$ cat src/rtl/trig_pkg.sv
// Shared types for the trigger timestamp block: record type codes, FSM states
// and the record width helper.
package trig_pkg;

  typedef enum logic [1:0] {
    REC_TRIG       = 2'd0,
    REC_TRIG_FIRST = 2'd1,
    REC_SPILL_END  = 2'd2
  } rec_type_t;

  typedef enum logic {
    IDLE  = 1'b0,
    SPILL = 1'b1
  } state_t;

  function automatic int rec_width(input int cntw);
    return cntw + 2;
  endfunction

endpackage

$ cat src/rtl/trig_timestamp_if.sv
// Readout bus of the trigger record FIFO: pop request plus head record and flags.
interface trig_timestamp_if
  import trig_pkg::*;
#(
  parameter int W = rec_width(32)
);
  logic         rd_en;
  logic [W-1:0] dout;
  logic         empty;
  logic         full;

  modport master (output rd_en, input dout, input empty, input full);
  modport slave  (input rd_en, output dout, output empty, output full);
endinterface

$ cat src/rtl/trig_fifo.sv
// First-word-fall-through FIFO; a write into a full FIFO is accepted only when
// a pop happens in the same cycle.
module trig_fifo #(
  parameter int WIDTH = 34,
  parameter int DEPTH = 16
) (
  input  logic             clk,
  input  logic             reset,
  input  logic             wr_en,
  input  logic [WIDTH-1:0] din,
  input  logic             rd_en,
  output logic [WIDTH-1:0] dout,
  output logic             empty,
  output logic             full
);
  localparam int AW = $clog2(DEPTH);

  logic [WIDTH-1:0] mem [DEPTH];
  logic [AW:0]      wr_ptr;
  logic [AW:0]      rd_ptr;
  logic             do_rd;
  logic             do_wr;

  assign empty = (wr_ptr == rd_ptr);
  assign full  = (wr_ptr[AW] != rd_ptr[AW]) && (wr_ptr[AW-1:0] == rd_ptr[AW-1:0]);
  assign do_rd = rd_en & ~empty;
  assign do_wr = wr_en & (~full | do_rd);
  assign dout  = empty ? '0 : mem[rd_ptr[AW-1:0]];

  // NOTE: storage is deliberately not reset; dout is masked while empty so stale words never show.
  always_ff @(posedge clk) begin
    if (do_wr) mem[wr_ptr[AW-1:0]] <= din;
  end

  // NOTE: sequential state uses non-blocking assignments so every register samples pre-edge values.
  always_ff @(posedge clk or posedge reset) begin
    if (reset) begin
      wr_ptr <= '0;
      rd_ptr <= '0;
    end else begin
      if (do_wr) wr_ptr <= wr_ptr + 1'b1;
      if (do_rd) rd_ptr <= rd_ptr + 1'b1;
    end
  end

endmodule

$ cat src/rtl/trig_timestamp.sv
// Trigger receiver: synchronizes the trigger line, timestamps rising edges,
// marks spill start/end from trigger gaps and queues records for readout.
module trig_timestamp
  import trig_pkg::*;
#(
  parameter int CNTW       = 32,
  parameter int FIFO_DEPTH = 16,
  parameter int GAPLEN     = 200,
  parameter int LOSTW      = 16
) (
  input  logic             clk,
  input  logic             reset,
  input  logic             enable,
  input  logic             trigger,
  trig_timestamp_if.slave  bus,
  output logic             in_spill,
  output logic [LOSTW-1:0] lost_cnt
);
  localparam int          RW       = rec_width(CNTW);
  localparam logic [15:0] GAP_LAST = 16'(GAPLEN - 1);

  logic            s1, s2, s3;
  logic            en_d;
  logic [CNTW-1:0] ts;
  logic [15:0]     gap, gap_nxt;
  state_t          state, state_nxt;
  rec_type_t       rec_type;
  logic            wr_req;
  logic            trig_edge;
  logic            en_rise;
  logic            drop;

  assign trig_edge = s2 & ~s3;
  assign en_rise   = enable & ~en_d;
  assign in_spill  = (state == SPILL);
  assign drop      = wr_req & bus.full & ~bus.rd_en;

  // Two-stage synchronizer for the asynchronous line; s3 is the edge-detect history.
  always_ff @(posedge clk or posedge reset) begin
    if (reset) begin
      s1 <= 1'b0;
      s2 <= 1'b0;
      s3 <= 1'b0;
    end else begin
      s1 <= trigger;
      s2 <= s1;
      s3 <= s2;
    end
  end

  always_ff @(posedge clk or posedge reset) begin
    if (reset) begin
      en_d     <= 1'b0;
      ts       <= '0;
      state    <= IDLE;
      gap      <= '0;
      lost_cnt <= '0;
    end else begin
      en_d  <= enable;
      state <= state_nxt;
      gap   <= gap_nxt;
      if (en_rise)     ts <= '0;
      else if (enable) ts <= ts + 1'b1;
      if (en_rise)                        lost_cnt <= '0;
      else if (drop && lost_cnt != '1)    lost_cnt <= lost_cnt + 1'b1;
    end
  end

  // NOTE: every output of this block gets a default first, so no path can infer a latch.
  always_comb begin
    state_nxt = state;
    gap_nxt   = gap;
    wr_req    = 1'b0;
    rec_type  = REC_TRIG;
    if (!enable || en_rise) begin
      state_nxt = IDLE;
    end else begin
      unique case (state)
        IDLE: begin
          if (trig_edge) begin
            wr_req    = 1'b1;
            rec_type  = REC_TRIG_FIRST;
            gap_nxt   = '0;
            state_nxt = SPILL;
          end
        end
        SPILL: begin
          // A trigger in the timeout cycle wins, so the spill simply continues.
          if (trig_edge) begin
            wr_req   = 1'b1;
            rec_type = REC_TRIG;
            gap_nxt  = '0;
          end else if (gap == GAP_LAST) begin
            wr_req    = 1'b1;
            rec_type  = REC_SPILL_END;
            state_nxt = IDLE;
          end else begin
            gap_nxt = gap + 16'd1;
          end
        end
        default: state_nxt = IDLE;
      endcase
    end
  end

  trig_fifo #(
    .WIDTH(RW),
    .DEPTH(FIFO_DEPTH)
  ) u_fifo (
    .clk   (clk),
    .reset (reset),
    .wr_en (wr_req),
    .din   ({rec_type, ts}),
    .rd_en (bus.rd_en),
    .dout  (bus.dout),
    .empty (bus.empty),
    .full  (bus.full)
  );

endmodule
$ cat src/flat_wrapper.sv
// flat-port wrapper written by rule: the top's interface ports become plain ports
module trig_timestamp_flat import trig_pkg::*;
#(
  parameter int CNTW       = 32,
  parameter int FIFO_DEPTH = 16,
  parameter int GAPLEN     = 200,
  parameter int LOSTW      = 16
)
  (clk, reset, enable, trigger, in_spill, lost_cnt, bus_rd_en, bus_dout, bus_empty, bus_full);
  trig_timestamp_if bus_i ();
  input  logic clk;
  input  logic reset;
  input  logic enable;
  input  logic trigger;
  output logic in_spill;
  output logic [LOSTW-1:0] lost_cnt;
  input wire logic [$bits(bus_i.rd_en)-1:0] bus_rd_en;
  output wire logic [$bits(bus_i.dout)-1:0] bus_dout;
  output wire logic [$bits(bus_i.empty)-1:0] bus_empty;
  output wire logic [$bits(bus_i.full)-1:0] bus_full;
  assign bus_i.rd_en = bus_rd_en;
  assign bus_dout = bus_i.dout;
  assign bus_empty = bus_i.empty;
  assign bus_full = bus_i.full;
  trig_timestamp #(.CNTW(CNTW), .FIFO_DEPTH(FIFO_DEPTH), .GAPLEN(GAPLEN), .LOSTW(LOSTW)) u_core (.clk(clk), .reset(reset), .enable(enable), .trigger(trigger), .bus(bus_i), .in_spill(in_spill), .lost_cnt(lost_cnt));
endmodule
$ cat config.mk
export PLATFORM = asap7
export DESIGN_NAME = trig_timestamp_flat
export DESIGN_NICKNAME = d
export VERILOG_FILES = /design/src/rtl/trig_pkg.sv /design/src/rtl/trig_timestamp_if.sv /design/src/rtl/trig_fifo.sv /design/src/rtl/trig_timestamp.sv /design/src/flat_wrapper.sv
export SDC_FILE = /design/constraint.sdc
export NUM_CORES = 1
export LEC_CHECK = 0
export BUFFER_PORTS_ARGS = -buffer_cell BUFx2_ASAP7_75t_R
export CORE_ASPECT_RATIO = 0.8
export CORE_MARGIN = 3
export CORE_UTILIZATION = 45
export CORNER = BC
export CTS_CLUSTER_DIAMETER = 50
export DETAILED_ROUTE_END_ITERATION = 16
export PLACE_DENSITY = 0.7
export REMOVE_ABC_BUFFERS = 1
export SLEW_MARGIN = 40
export SYNTH_ARGS = -nofsm -noshare
export SYNTH_HDL_FRONTEND = slang
export SYNTH_SLANG_ARGS = --single-unit
$ cat constraint.sdc
# times in ps, capacitances in fF
create_clock -name clk -period 256 [get_ports clk]
set_clock_uncertainty 15 [all_clocks]
set_input_delay 38.4 -clock clk [delete_from_list [all_inputs] [get_ports clk]]
set_output_delay 38.4 -clock clk [all_outputs]
set_load 0.5 [all_outputs]
==> results.cfg, run 1 <==
[run_status]
status = complete, but fails checks
violations = negative setup slack

[synth]
ys_top_cells_by_area = DFFHQNx1 36%, NAND2x1 12%, OA21x2 8.1%
yosys_warnings = 1
ys_seq_area_share_pct = 42.7
ys_seq_elements = 623
syn_inst = 3430
synth.top_cells.by_count = 588 x NAND2x1, 544 x DFFHQNx1, 349 x OA21x2, 319 x INVx1, 285 x OA211x2
synth_top_area_share_pct = 35.9
async_flop_share_pct = 12.7
synth_ff_type = DFFHQNx1
yosysMostFrequentCell = NAND2x1
synthesis.area_um2 = 441
avgSynthCellArea_um2 = 0.129
yosys.area.top_type = DFFHQNx1
yosys.cell_types.count = 37

[routing]
drt-m2-wl_um = 4310
drtIter0Drc = 651
wl_per_cell_um = 2.75
wl_m4_um = 1530
viasPerCell = 8.02
m3_length_um = 5020
drt_drc_violations_left = 0
totalWireLength_um = 11000
vias = 32100
drtPass1Iterations = 5
ant_nets = 0

[place]
dp.cells = 3801
io_buffers = 57
post_dp_cell_area_um2 = 465
place.gp.congestion = 0.572
dp_hpwl_um = 6740
pre_cts_ws_ps = -17.5

[cts]
cts_buffers = 31
clockBufferDepth = 3
clkLatencyLatePin_ps = 84
cts.sinks = 623
cts.htree.levels = 1
clk_pin_slew_ps = 15
tritoncts = done
cts_root_buffer = BUFx8

[power]
power.share.clock_pct = 17.3
p_switching_uw = 5070
switching_share_pct = 32.2
combPwrFrac_pct = 46.1
pwr-share-seq_pct = 36.5
ir_worst_vdd_mv = 10.8
p_int_uw = 10700
p_leak_uw = 0.394
power_density_nw_per_um2 = 30800

[floorplan]
start_util_pct = 45.8
ios = 58
fp.dieH_um = 34.0
core_area_um2 = 964
num_rows = 102
die_w_um = 41.0
fp.dieArea_um2 = 1400

[timing]
worst_slack_ps = -102
max_freq_ghz = 2.80
hold_viol = 0
relSlewSlack_pct = 46.5
fin_crit_sh_pct = 140
rsz0062_at_grt = true
hold_ws_ps = 6.76
period_needed_ps = 358
setup_violations = 612
slew_viol_final = 0
worstMarginPinSlew_ps = 171
tns_ps = -36476

[setup_path]
reg2reg_to = u_core.u_fifo.mem[0][33]$_DFFE_PP_
timing.rr.start = u_core.u_fifo.rd_ptr[0]$_DFFE_PP0P_
r2r_slack_ps = -81
crit_type = reg2out
reg2regPathDepth = 13
cp-end-kind = primary output
worstPathRequired_ps = 203
startpoint_type = flip-flop
path_max_fanout = 20
arrival_ps = 304

[global_routing]
grt_pass1_wl_um = 15800
grt_pass1_vias = 27000
track_usage_pct = 8.87
grt_overflow = 0
grt_max_degree = 39

[layout]
final_net_count = 3729
area_growth_pct = 15.9
drive_gt1_share_pct = 42.3
n_fill_cell = 4577
design_area_um2 = 512
layoutNonFillerInstCount = 4005
num_antenna_cells = 0

[worst_hold_path]
min_path_type = in2reg
min-delay-start = enable
hold_depth = 5
holdPathEnd = u_core.en_d$_DFF_PP0_

[job]
max-cap-violations = 0
## sequential cells by signal, summed over array words and instances, names as in the netlist, 5 cells and up
register,count
u_core.ts,32
u_core.u_fifo.mem,544
u_core.u_fifo.wr_ptr,5
u_core.u_fifo.rd_ptr,5
u_core.gap,16
u_core.lost_cnt,16
## layout make-up
class,instances,area (um^2),area share (%)
Multi-Input combinational cell,2171,223,43.6
Sequential cell,623,189,36.8
Timing Repair Buffer,499,61.5,12.0
Inverter,319,14.0,2.74
Clock buffer,41,11.6,2.28
Tap cell,256,7.46,1.46
Tie cell,79,3.46,0.675
Clock inverter,17,1.85,0.362
## stage by stage
| stage | utilization (%) | total power (uW) |
|---|---|---|
| final | 53.1 | 15700 |
| after global routing | 53.1 | 16200 |
| after CTS | 52.0 | 15600 |
| after detailed placement | 48.3 | 12500 |
| after global placement | 48.3 | 12400 |
| after floorplan | - | 10000 |
## power groups by stage
stage | Combinational [uW] | Clock (uW) | Sequential (uW)
floorplan | 3950 | 0 | 6080
global placement | 6570 | 0 | 5870
detailed placement | 6590 | 0 | 5880
CTS | 7080 | 2730 | 5750
global route | 7560 | 2830 | 5800
finish | 7260 | 2730 | 5750
## layer usage
layer	up-vias	global-route usage, %	part of all wire, %
M7	-	0	0
M6	0	0	0
M5	0	0.886	1.4
M4	123	1.94	14
M3	2186	16.8	46
M2	18000	23.5	39
M1	11800	-	-
## cells in the final DEF (no fill, tap or decap), drive strengths merged
master       n
NAND2      588
DFFHQN     544
BUF        540
OA21       349
INV        335
OA211      285
AND2       252
AOI21      212
OR3        163
AND3        90
DFFASRHQN   79
TIEHI       79
AO21        56
NOR2        32
OAI21       25
OR4         21
AND4        20
XOR2        16
XNOR2       16
OR5         15
OR2         14
AO32         3
AO221        3
AND5         3
NAND3        2
AO22         2
OAI22        2
NOR3         1
AOI211       1
CKINVDC      1
## cells by family (layout without fill, tap and decap cells)
| kind of cell | after synthesis | after routing | synth area share (%) |
|---|---|---|---|
| AOI/OAI and AO/OA | 938 | 938 | 23.3 |
| xor gates and xnor gates | 32 | 32 | 1.17 |
| buffers and inverters | 635 | 876 | 8.60 |
| DFF | 623 | 623 | 42.7 |
| other | 1 | 79 | 0.00991 |
| and+or+nand+nor | 1201 | 1201 | 24.2 |
## worst max-delay path: stages, from the launching register on
cell,delay (ps)
DFFASRHQNx1,51
BUFx3,24
BUFx12f,17
BUFx3,21
NAND2x1,6
OA211x2,25
OR3x1,21
AND3x1,14
OA21x2,18
BUFx2,13
## repair_timing
| action | 4_1_cts | 5_1_grt |
|---|---|---|
| endpoints found under the setup margin | 524 | 611 |
| pin swaps | 45 | 41 |
| hold buffers | 16 | 0 |
| resized for setup | 276 | 143 |
| cloned | 43 | 21 |
| setup buffers | 42 | 34 |
| endpoints found under the hold margin | 87 | 0 |
## worst max-delay path by stage
stage	startpoint	cells after the start	endpoint	slack (ps)
after floorplan	u_core.u_fifo.rd_ptr[0]$_DFFE_PP0P_	6	u_core.u_fifo.mem[11][32]$_DFFE_PP_	-1476
after global placement	u_core.u_fifo.rd_ptr[0]$_DFFE_PP0P_	9	bus_dout[25]	-16
after detailed placement	u_core.u_fifo.rd_ptr[0]$_DFFE_PP0P_	9	bus_dout[20]	-18
after CTS	u_core.u_fifo.rd_ptr[0]$_DFFE_PP0P_	9	bus_dout[20]	-100
after global routing	u_core.u_fifo.rd_ptr[0]$_DFFE_PP0P_	9	bus_dout[16]	-111
final	u_core.u_fifo.rd_ptr[0]$_DFFE_PP0P_	9	bus_dout[8]	-102
Power figures use the tool's default switching activity.
==> run 2, diff against run 1 <==
--- a/config.mk
+++ b/config.mk
@@ -12,7 +12,7 @@
 export CORNER = BC
 export CTS_CLUSTER_DIAMETER = 50
 export DETAILED_ROUTE_END_ITERATION = 16
-export PLACE_DENSITY = 0.7
+export PLACE_DENSITY = 0.71
 export REMOVE_ABC_BUFFERS = 1
 export SLEW_MARGIN = 40
 export SYNTH_ARGS = -nofsm -noshare
==> constraint.sdc (replaced) <==
# times in ps, capacitances in fF
create_clock -name clk -period 390 [get_ports clk]
set_clock_uncertainty 15 [all_clocks]
set_input_delay 58.5 -clock clk [delete_from_list [all_inputs] [get_ports clk]]
set_output_delay 58.5 -clock clk [all_outputs]
set_load 0.5 [all_outputs]
==> run 2 against run 1 <==
- the run still ends with negative setup slack unresolved
- sequential power decreased by 34%
- core utilization decreased by 4.8 points
- sequential cell count unchanged
- global-route usage decreased by 0.89 points
- clock power decreased by 33%
- critical path depth decreased by 1
- cell count decreased by 7.4%
==> results.cfg, run 2 (synthesis results as in run 1) <==
[layout]
area_growth_pct = 5.42
drive_gt1_share_pct = 35.3
num_antenna_cells = 0
largest_reg_flops = 544
layout_common_cells = 582 x NAND2x1, 544 x DFFHQNx1, 349 x OA21x2, 316 x INVx1, 285 x OA211x2
n_fill_cell = 4709
final_net_count = 3434
register_area_um2 = 189
design_area_um2 = 465
layout_commonest_cell = NAND2x1
final_core_util_pct = 48.3
multiInputGateArea_um2 = 215

[floorplan]
fp.dieArea_um2 = 1400
ios = 58
start_util_pct = 45.8
num_rows = 102
die_w_um = 41.0
core_area_um2 = 964
fp.dieH_um = 34.0

[global_routing]
track_usage_pct = 7.97
grt_overflow = 0
grt_max_degree = 77
grt_pass1_wl_um = 14300
grt_pass1_vias = 25000

[power]
combPwrFrac_pct = 43.0
pwr-share-seq_pct = 38.4
p_switching_uw = 3180
ir_worst_vdd_mv = 7.59
power_density_nw_per_um2 = 21200
power.share.clock_pct = 18.6
p_leak_uw = 0.324
switching_share_pct = 32.3
p_int_uw = 6680

[cts]
clockBufferDepth = 3
cts_buffers = 31
clk_pin_slew_ps = 17
tritoncts = done
cts.htree.levels = 1
clkLatencyLatePin_ps = 85
cts.sinks = 623
cts_root_buffer = BUFx8

[routing]
ant_nets = 0
totalWireLength_um = 9730
wl_per_cell_um = 2.62
drtPass1Iterations = 6
drt_drc_violations_left = 0
drtIter0Drc = 616
viasPerCell = 8.05
vias = 29900

[setup_path]
worstPathRequired_ps = 317
startpoint_type = flip-flop
path_max_fanout = 52
arrival_ps = 328
crit_type = reg2out
cp-end-kind = primary output

[timing]
hold_viol = 0
worstMarginPinSlew_ps = 211
setup_violations = 25
rsz0062_at_grt = true
worst_slack_ps = -11.4
fin_crit_sh_pct = 103
relSlewSlack_pct = 34.0
slew_viol_final = 0
period_needed_ps = 401
max_freq_ghz = 2.49

[job]
max-cap-violations = 0

[worst_hold_path]
min_path_type = in2async

[place]
place.gp.congestion = 0.553
dp_hpwl_um = 5770
post_dp_cell_area_um2 = 445
io_buffers = 57

[run_status]
status = complete, but fails checks
violations = negative setup slack
run 2: changes by cell type in the layout (fill, tap and decap cells not counted), moves of 13 or more:
cell / delta
BUFx6f: -124
BUFx3: -112
BUFx4f: -13
NAND2x1: +57
BUFx12f: -48
NAND2x2: -57
AND2x4: -68
AND2x2: +68
run 2: cell type report:
cell class | count | share of cell area, %
Tie cell | 79 | 0.742
Tap cell | 256 | 1.60
Clock inverter | 13 | 0.473
Sequential cell | 623 | 40.5
Inverter | 319 | 3.02
Timing Repair Buffer | 204 | 4.72
Multi-Input combinational cell | 2171 | 46.3
Clock buffer | 45 | 2.64
run 2: repair_timing:
| item | in CTS | in global routing |
|---|---|---|
| setup endpoints to repair | 34 | 33 |
| pin swaps | 2 | 61 |
| setup buffers | 4 | 10 |
| gates resized for setup | 21 | 41 |
| hold buffers | 9 | 2 |
| hold endpoints to repair | 28 | 4 |
| gates cloned | 1 | 5 |
run 2: final timing paths:
check	start	end	slack, ps	depth (start not counted)
max in group asynchronous	reset	u_core.gap[4]$_DFFE_PP0P_	275	8
setup / recovery	u_core.u_fifo.rd_ptr[0]$_DFFE_PP0P_	bus_dout[30]	-11	8
hold reg to reg	u_core.s1$_DFF_PP0_	u_core.s2$_DFF_PP0_	18	1
min in group clk	trigger	u_core.s1$_DFF_PP0_	6	5
setup reg to reg	u_core.u_fifo.rd_ptr[3]$_DFFE_PP0P_	u_core.u_fifo.mem[6][31]$_DFFE_PP_	47	9
hold / removal	reset	u_core.lost_cnt[9]$_DFFE_PP0P_	6	6
run 2: power groups by stage:
stage | clock network (uW) | logic [uW] | registers [uW]
finish | 1830 | 4240 | 3790
global route | 1900 | 4430 | 3810
detailed placement | 0 | 4060 | 3880
floorplan | 0 | 2850 | 4030
global placement | 0 | 4050 | 3870
CTS | 1840 | 4110 | 3790
run 2: metal layers:
layer,wire (um),track usage (%)
M6,1,0
M3,4570,15.6
M2,3950,21.1
M7,0,0
M5,105,0.623
M4,1090,1.30
run 2: through the flow:
stage	hold WS, ps	total power, uW	setup slack, ps	TNS (ps)	std cells
floorplan	15.8	6870	-1342	-773344	3192
global placement	16.0	7920	62.2	0	3619
detailed placement	17.1	7940	60.0	0	3619
CTS	1.37	9740	1.19	0	3691
global route	2.94	10100	-18.0	-333	3710
finish	5.99	9860	-11.4	-147	3710
run 2: worst max-delay path, cell delays in order, from the launching register on:
cell and delay, ps:
DFFASRHQNx1 49, BUFx10 27, BUFx6f 26, NAND2x1 23
OA211x2 23, OR3x1 13, AND3x1 19, OA21x2 17
BUFx2 13
==> run 3, diff against run 2 <==
--- a/config.mk
+++ b/config.mk
@@ -12,7 +12,7 @@
 export CORNER = BC
 export CTS_CLUSTER_DIAMETER = 50
 export DETAILED_ROUTE_END_ITERATION = 16
-export PLACE_DENSITY = 0.71
+export PLACE_DENSITY = 0.61
 export REMOVE_ABC_BUFFERS = 1
 export SLEW_MARGIN = 40
 export SYNTH_ARGS = -nofsm -noshare
==> constraint.sdc (replaced) <==
# times in ps, capacitances in fF
create_clock -name clk -period 390 [get_ports clk]
set_clock_uncertainty 15 [all_clocks]
set_input_delay 117 -clock clk [delete_from_list [all_inputs] [get_ports clk]]
set_output_delay 117 -clock clk [all_outputs]
set_load 0.5 [all_outputs]
==> run 3 against run 2 <==
- highest routed layer unchanged
- largest power group unchanged
- non-clock buffer count rose by 95
- combinational power rose by 21%
- core utilization up 2.0 points
- clock-buffer cell count is 5 higher
- sequential share of layout area shrank 1.6 points
- power grew 9.8%
- the flow still finishes with violations (negative setup slack)
- sequential cell count is the same
- first-iteration DRC count shrank 1.6%
- critical path depth increased by 1
==> results.cfg, run 3 (synthesis results as in run 1) <==
[layout]
largest_reg_flops = 544
num_antenna_cells = 0
drive_gt1_share_pct = 37.3
area_growth_pct = 9.75
layout_common_cells = 572 x NAND2x1, 544 x DFFHQNx1, 349 x OA21x2, 316 x INVx1, 285 x OA211x2
layout_commonest_cell = NAND2x1
layoutNonFillerInstCount = 3809
final_net_count = 3533
n_fill_cell = 4777

[power]
power_density_nw_per_um2 = 22400
switching_share_pct = 32.0
p_leak_uw = 0.343
p_switching_uw = 3460
ir_worst_vdd_mv = 6.88
p_int_uw = 7370
pwr-share-seq_pct = 35.0
power.share.clock_pct = 17.6
combPwrFrac_pct = 47.4

[setup_path]
startpoint_type = flip-flop
path_cells = BUFx3 -> INVx3 -> BUFx3 -> BUFx12f -> OA211x2 -> OR3x1 -> AND3x1 -> OA21x2 -> BUFx2
crit_type = reg2out
cp-end-kind = primary output
critPathMaxStageDelay_ps = 51
path_max_fanout = 43
r2r_slack_ps = 53
worstPathRequired_ps = 258
cp_common_cell = BUFx3
slowest_stage = DFFASRHQNx1
arrival_ps = 319

[timing]
max_freq_ghz = 2.22
fin_crit_sh_pct = 116
relSlewSlack_pct = 52.5
setup_violations = 35
worst_slack_ps = -60.8
period_needed_ps = 451
hold_ws_ps = 16.2
slew_viol_final = 0
hold_viol = 0
worstMarginPinSlew_ps = 152
rsz0062_at_grt = true

[routing]
wl_m4_um = 1130
totalWireLength_um = 11100
drt-m2-wl_um = 4440
wl_per_cell_um = 2.91
drtIter0Drc = 606
drtPass1Iterations = 5
viasPerCell = 8.25
ant_nets = 0
vias = 31400
m3_length_um = 5340
drt_drc_violations_left = 0
highest_layer = M6

[global_routing]
track_usage_pct = 8.77
grt_pass1_vias = 27000
grt_overflow = 0
grt_max_degree = 46
grt_pass1_wl_um = 15600

[place]
dp_hpwl_um = 6470
dp.cells = 3652
io_buffers = 57
place.gp.congestion = 0.568

[cts]
clockBufferDepth = 3
cts.sinks = 623
cts_root_buffer = BUFx8
clkLatencyLatePin_ps = 74
cts_buffers = 35
clk_pin_slew_ps = 14
tritoncts = done
holdBufCountCts = 0
cts.htree.levels = 2

[worst_hold_path]
min_path_type = reg2reg

[run_status]
status = complete, but fails checks
violations = negative setup slack

[floorplan]
fp.dieArea_um2 = 1400
ios = 58
core_area_um2 = 964
fp.dieH_um = 34.0
num_rows = 102
start_util_pct = 45.8
die_w_um = 41.0

[job]
max-cap-violations = 0
[run 3: worst paths after layout]
| kind | startpoint | end | depth (start not counted) |
|---|---|---|---|
| worst min register to register | u_core.s1$_DFF_PP0_ | u_core.s2$_DFF_PP0_ | 1 |
| max in group asynchronous | reset | u_core.ts[24]$_DFFE_PP0P_ | 3 |
| min in group asynchronous | reset | u_core.gap[7]$_DFFE_PP0P_ | 2 |
| worst min-delay path | u_core.s1$_DFF_PP0_ | u_core.s2$_DFF_PP0_ | 1 |
| worst max-delay path | u_core.u_fifo.rd_ptr[3]$_DFFE_PP0P_ | bus_dout[20] | 9 |
| worst max register to register | u_core.gap[4]$_DFFE_PP0P_ | u_core.u_fifo.mem[2][20]$_DFFE_PP_ | 8 |
[run 3: cell type report]
type | count | area, um^2 | share of cell area [%]
Clock buffer | 50 | 13.7 | 2.82
Inverter | 319 | 14.0 | 2.89
Timing Repair Buffer | 299 | 40.0 | 8.25
Tie cell | 79 | 3.46 | 0.713
Tap cell | 256 | 7.46 | 1.54
Multi-Input combinational cell | 2171 | 216 | 44.6
Clock inverter | 12 | 1.30 | 0.268
Sequential cell | 623 | 189 | 38.9
[run 3: per-stage QoR]
stage                     power (uW)  worst slack (ps)  cell area [um^2]  utilization (%)  setup TNS (ps)
after global placement          8020              29.7               448             46.5               0
after CTS                      10200             -45.3               469             48.7           -1362
final                          10800             -60.8               485             50.3           -1526
after global routing           11100             -62.1               485             50.3           -1785
after floorplan                 6870             -1342               421                -         -775450
after detailed placement        8050              31.0               448             46.5               0
[run 3: per-layer routing]
| metal | vias to the layer above | global-route usage (%) |
|---|---|---|
| M2 | 17900 | 22.0 |
| M5 | 2 | 1.11 |
| M4 | 158 | 1.42 |
| M1 | 11400 | - |
| M6 | 0 | 0 |
| M3 | 1931 | 17.8 |
| M7 | - | 0 |
[run 3: critical path: cells and delay by family, from the launching register on]
| family | cells | cell delay (ps) |
|---|---|---|
| flip-flops | 1 | 51 |
| AO/OA/AOI/OAI | 2 | 65 |
| AND/OR/NAND/NOR | 2 | 34 |
| buffers and inverters | 5 | 71 |
[run 3: power groups by stage]
| stage | Combinational (uW) | Clock, uW | Sequential, uW |
|---|---|---|---|
| final | 5140 | 1910 | 3790 |
| after global routing | 5330 | 1980 | 3810 |
| after CTS | 4460 | 1910 | 3790 |
| after detailed placement | 4180 | 0 | 3870 |
| after global placement | 4160 | 0 | 3860 |
| after floorplan | 2850 | 0 | 4030 |
[run 3: what timing repair did]
item / in CTS / in global routing
endpoints found under the setup margin: 35 / 36
setup buffers: 8 / 37
gates resized for setup: 82 / 154
cloned: 12 / 40
pin swaps: 2 / 73
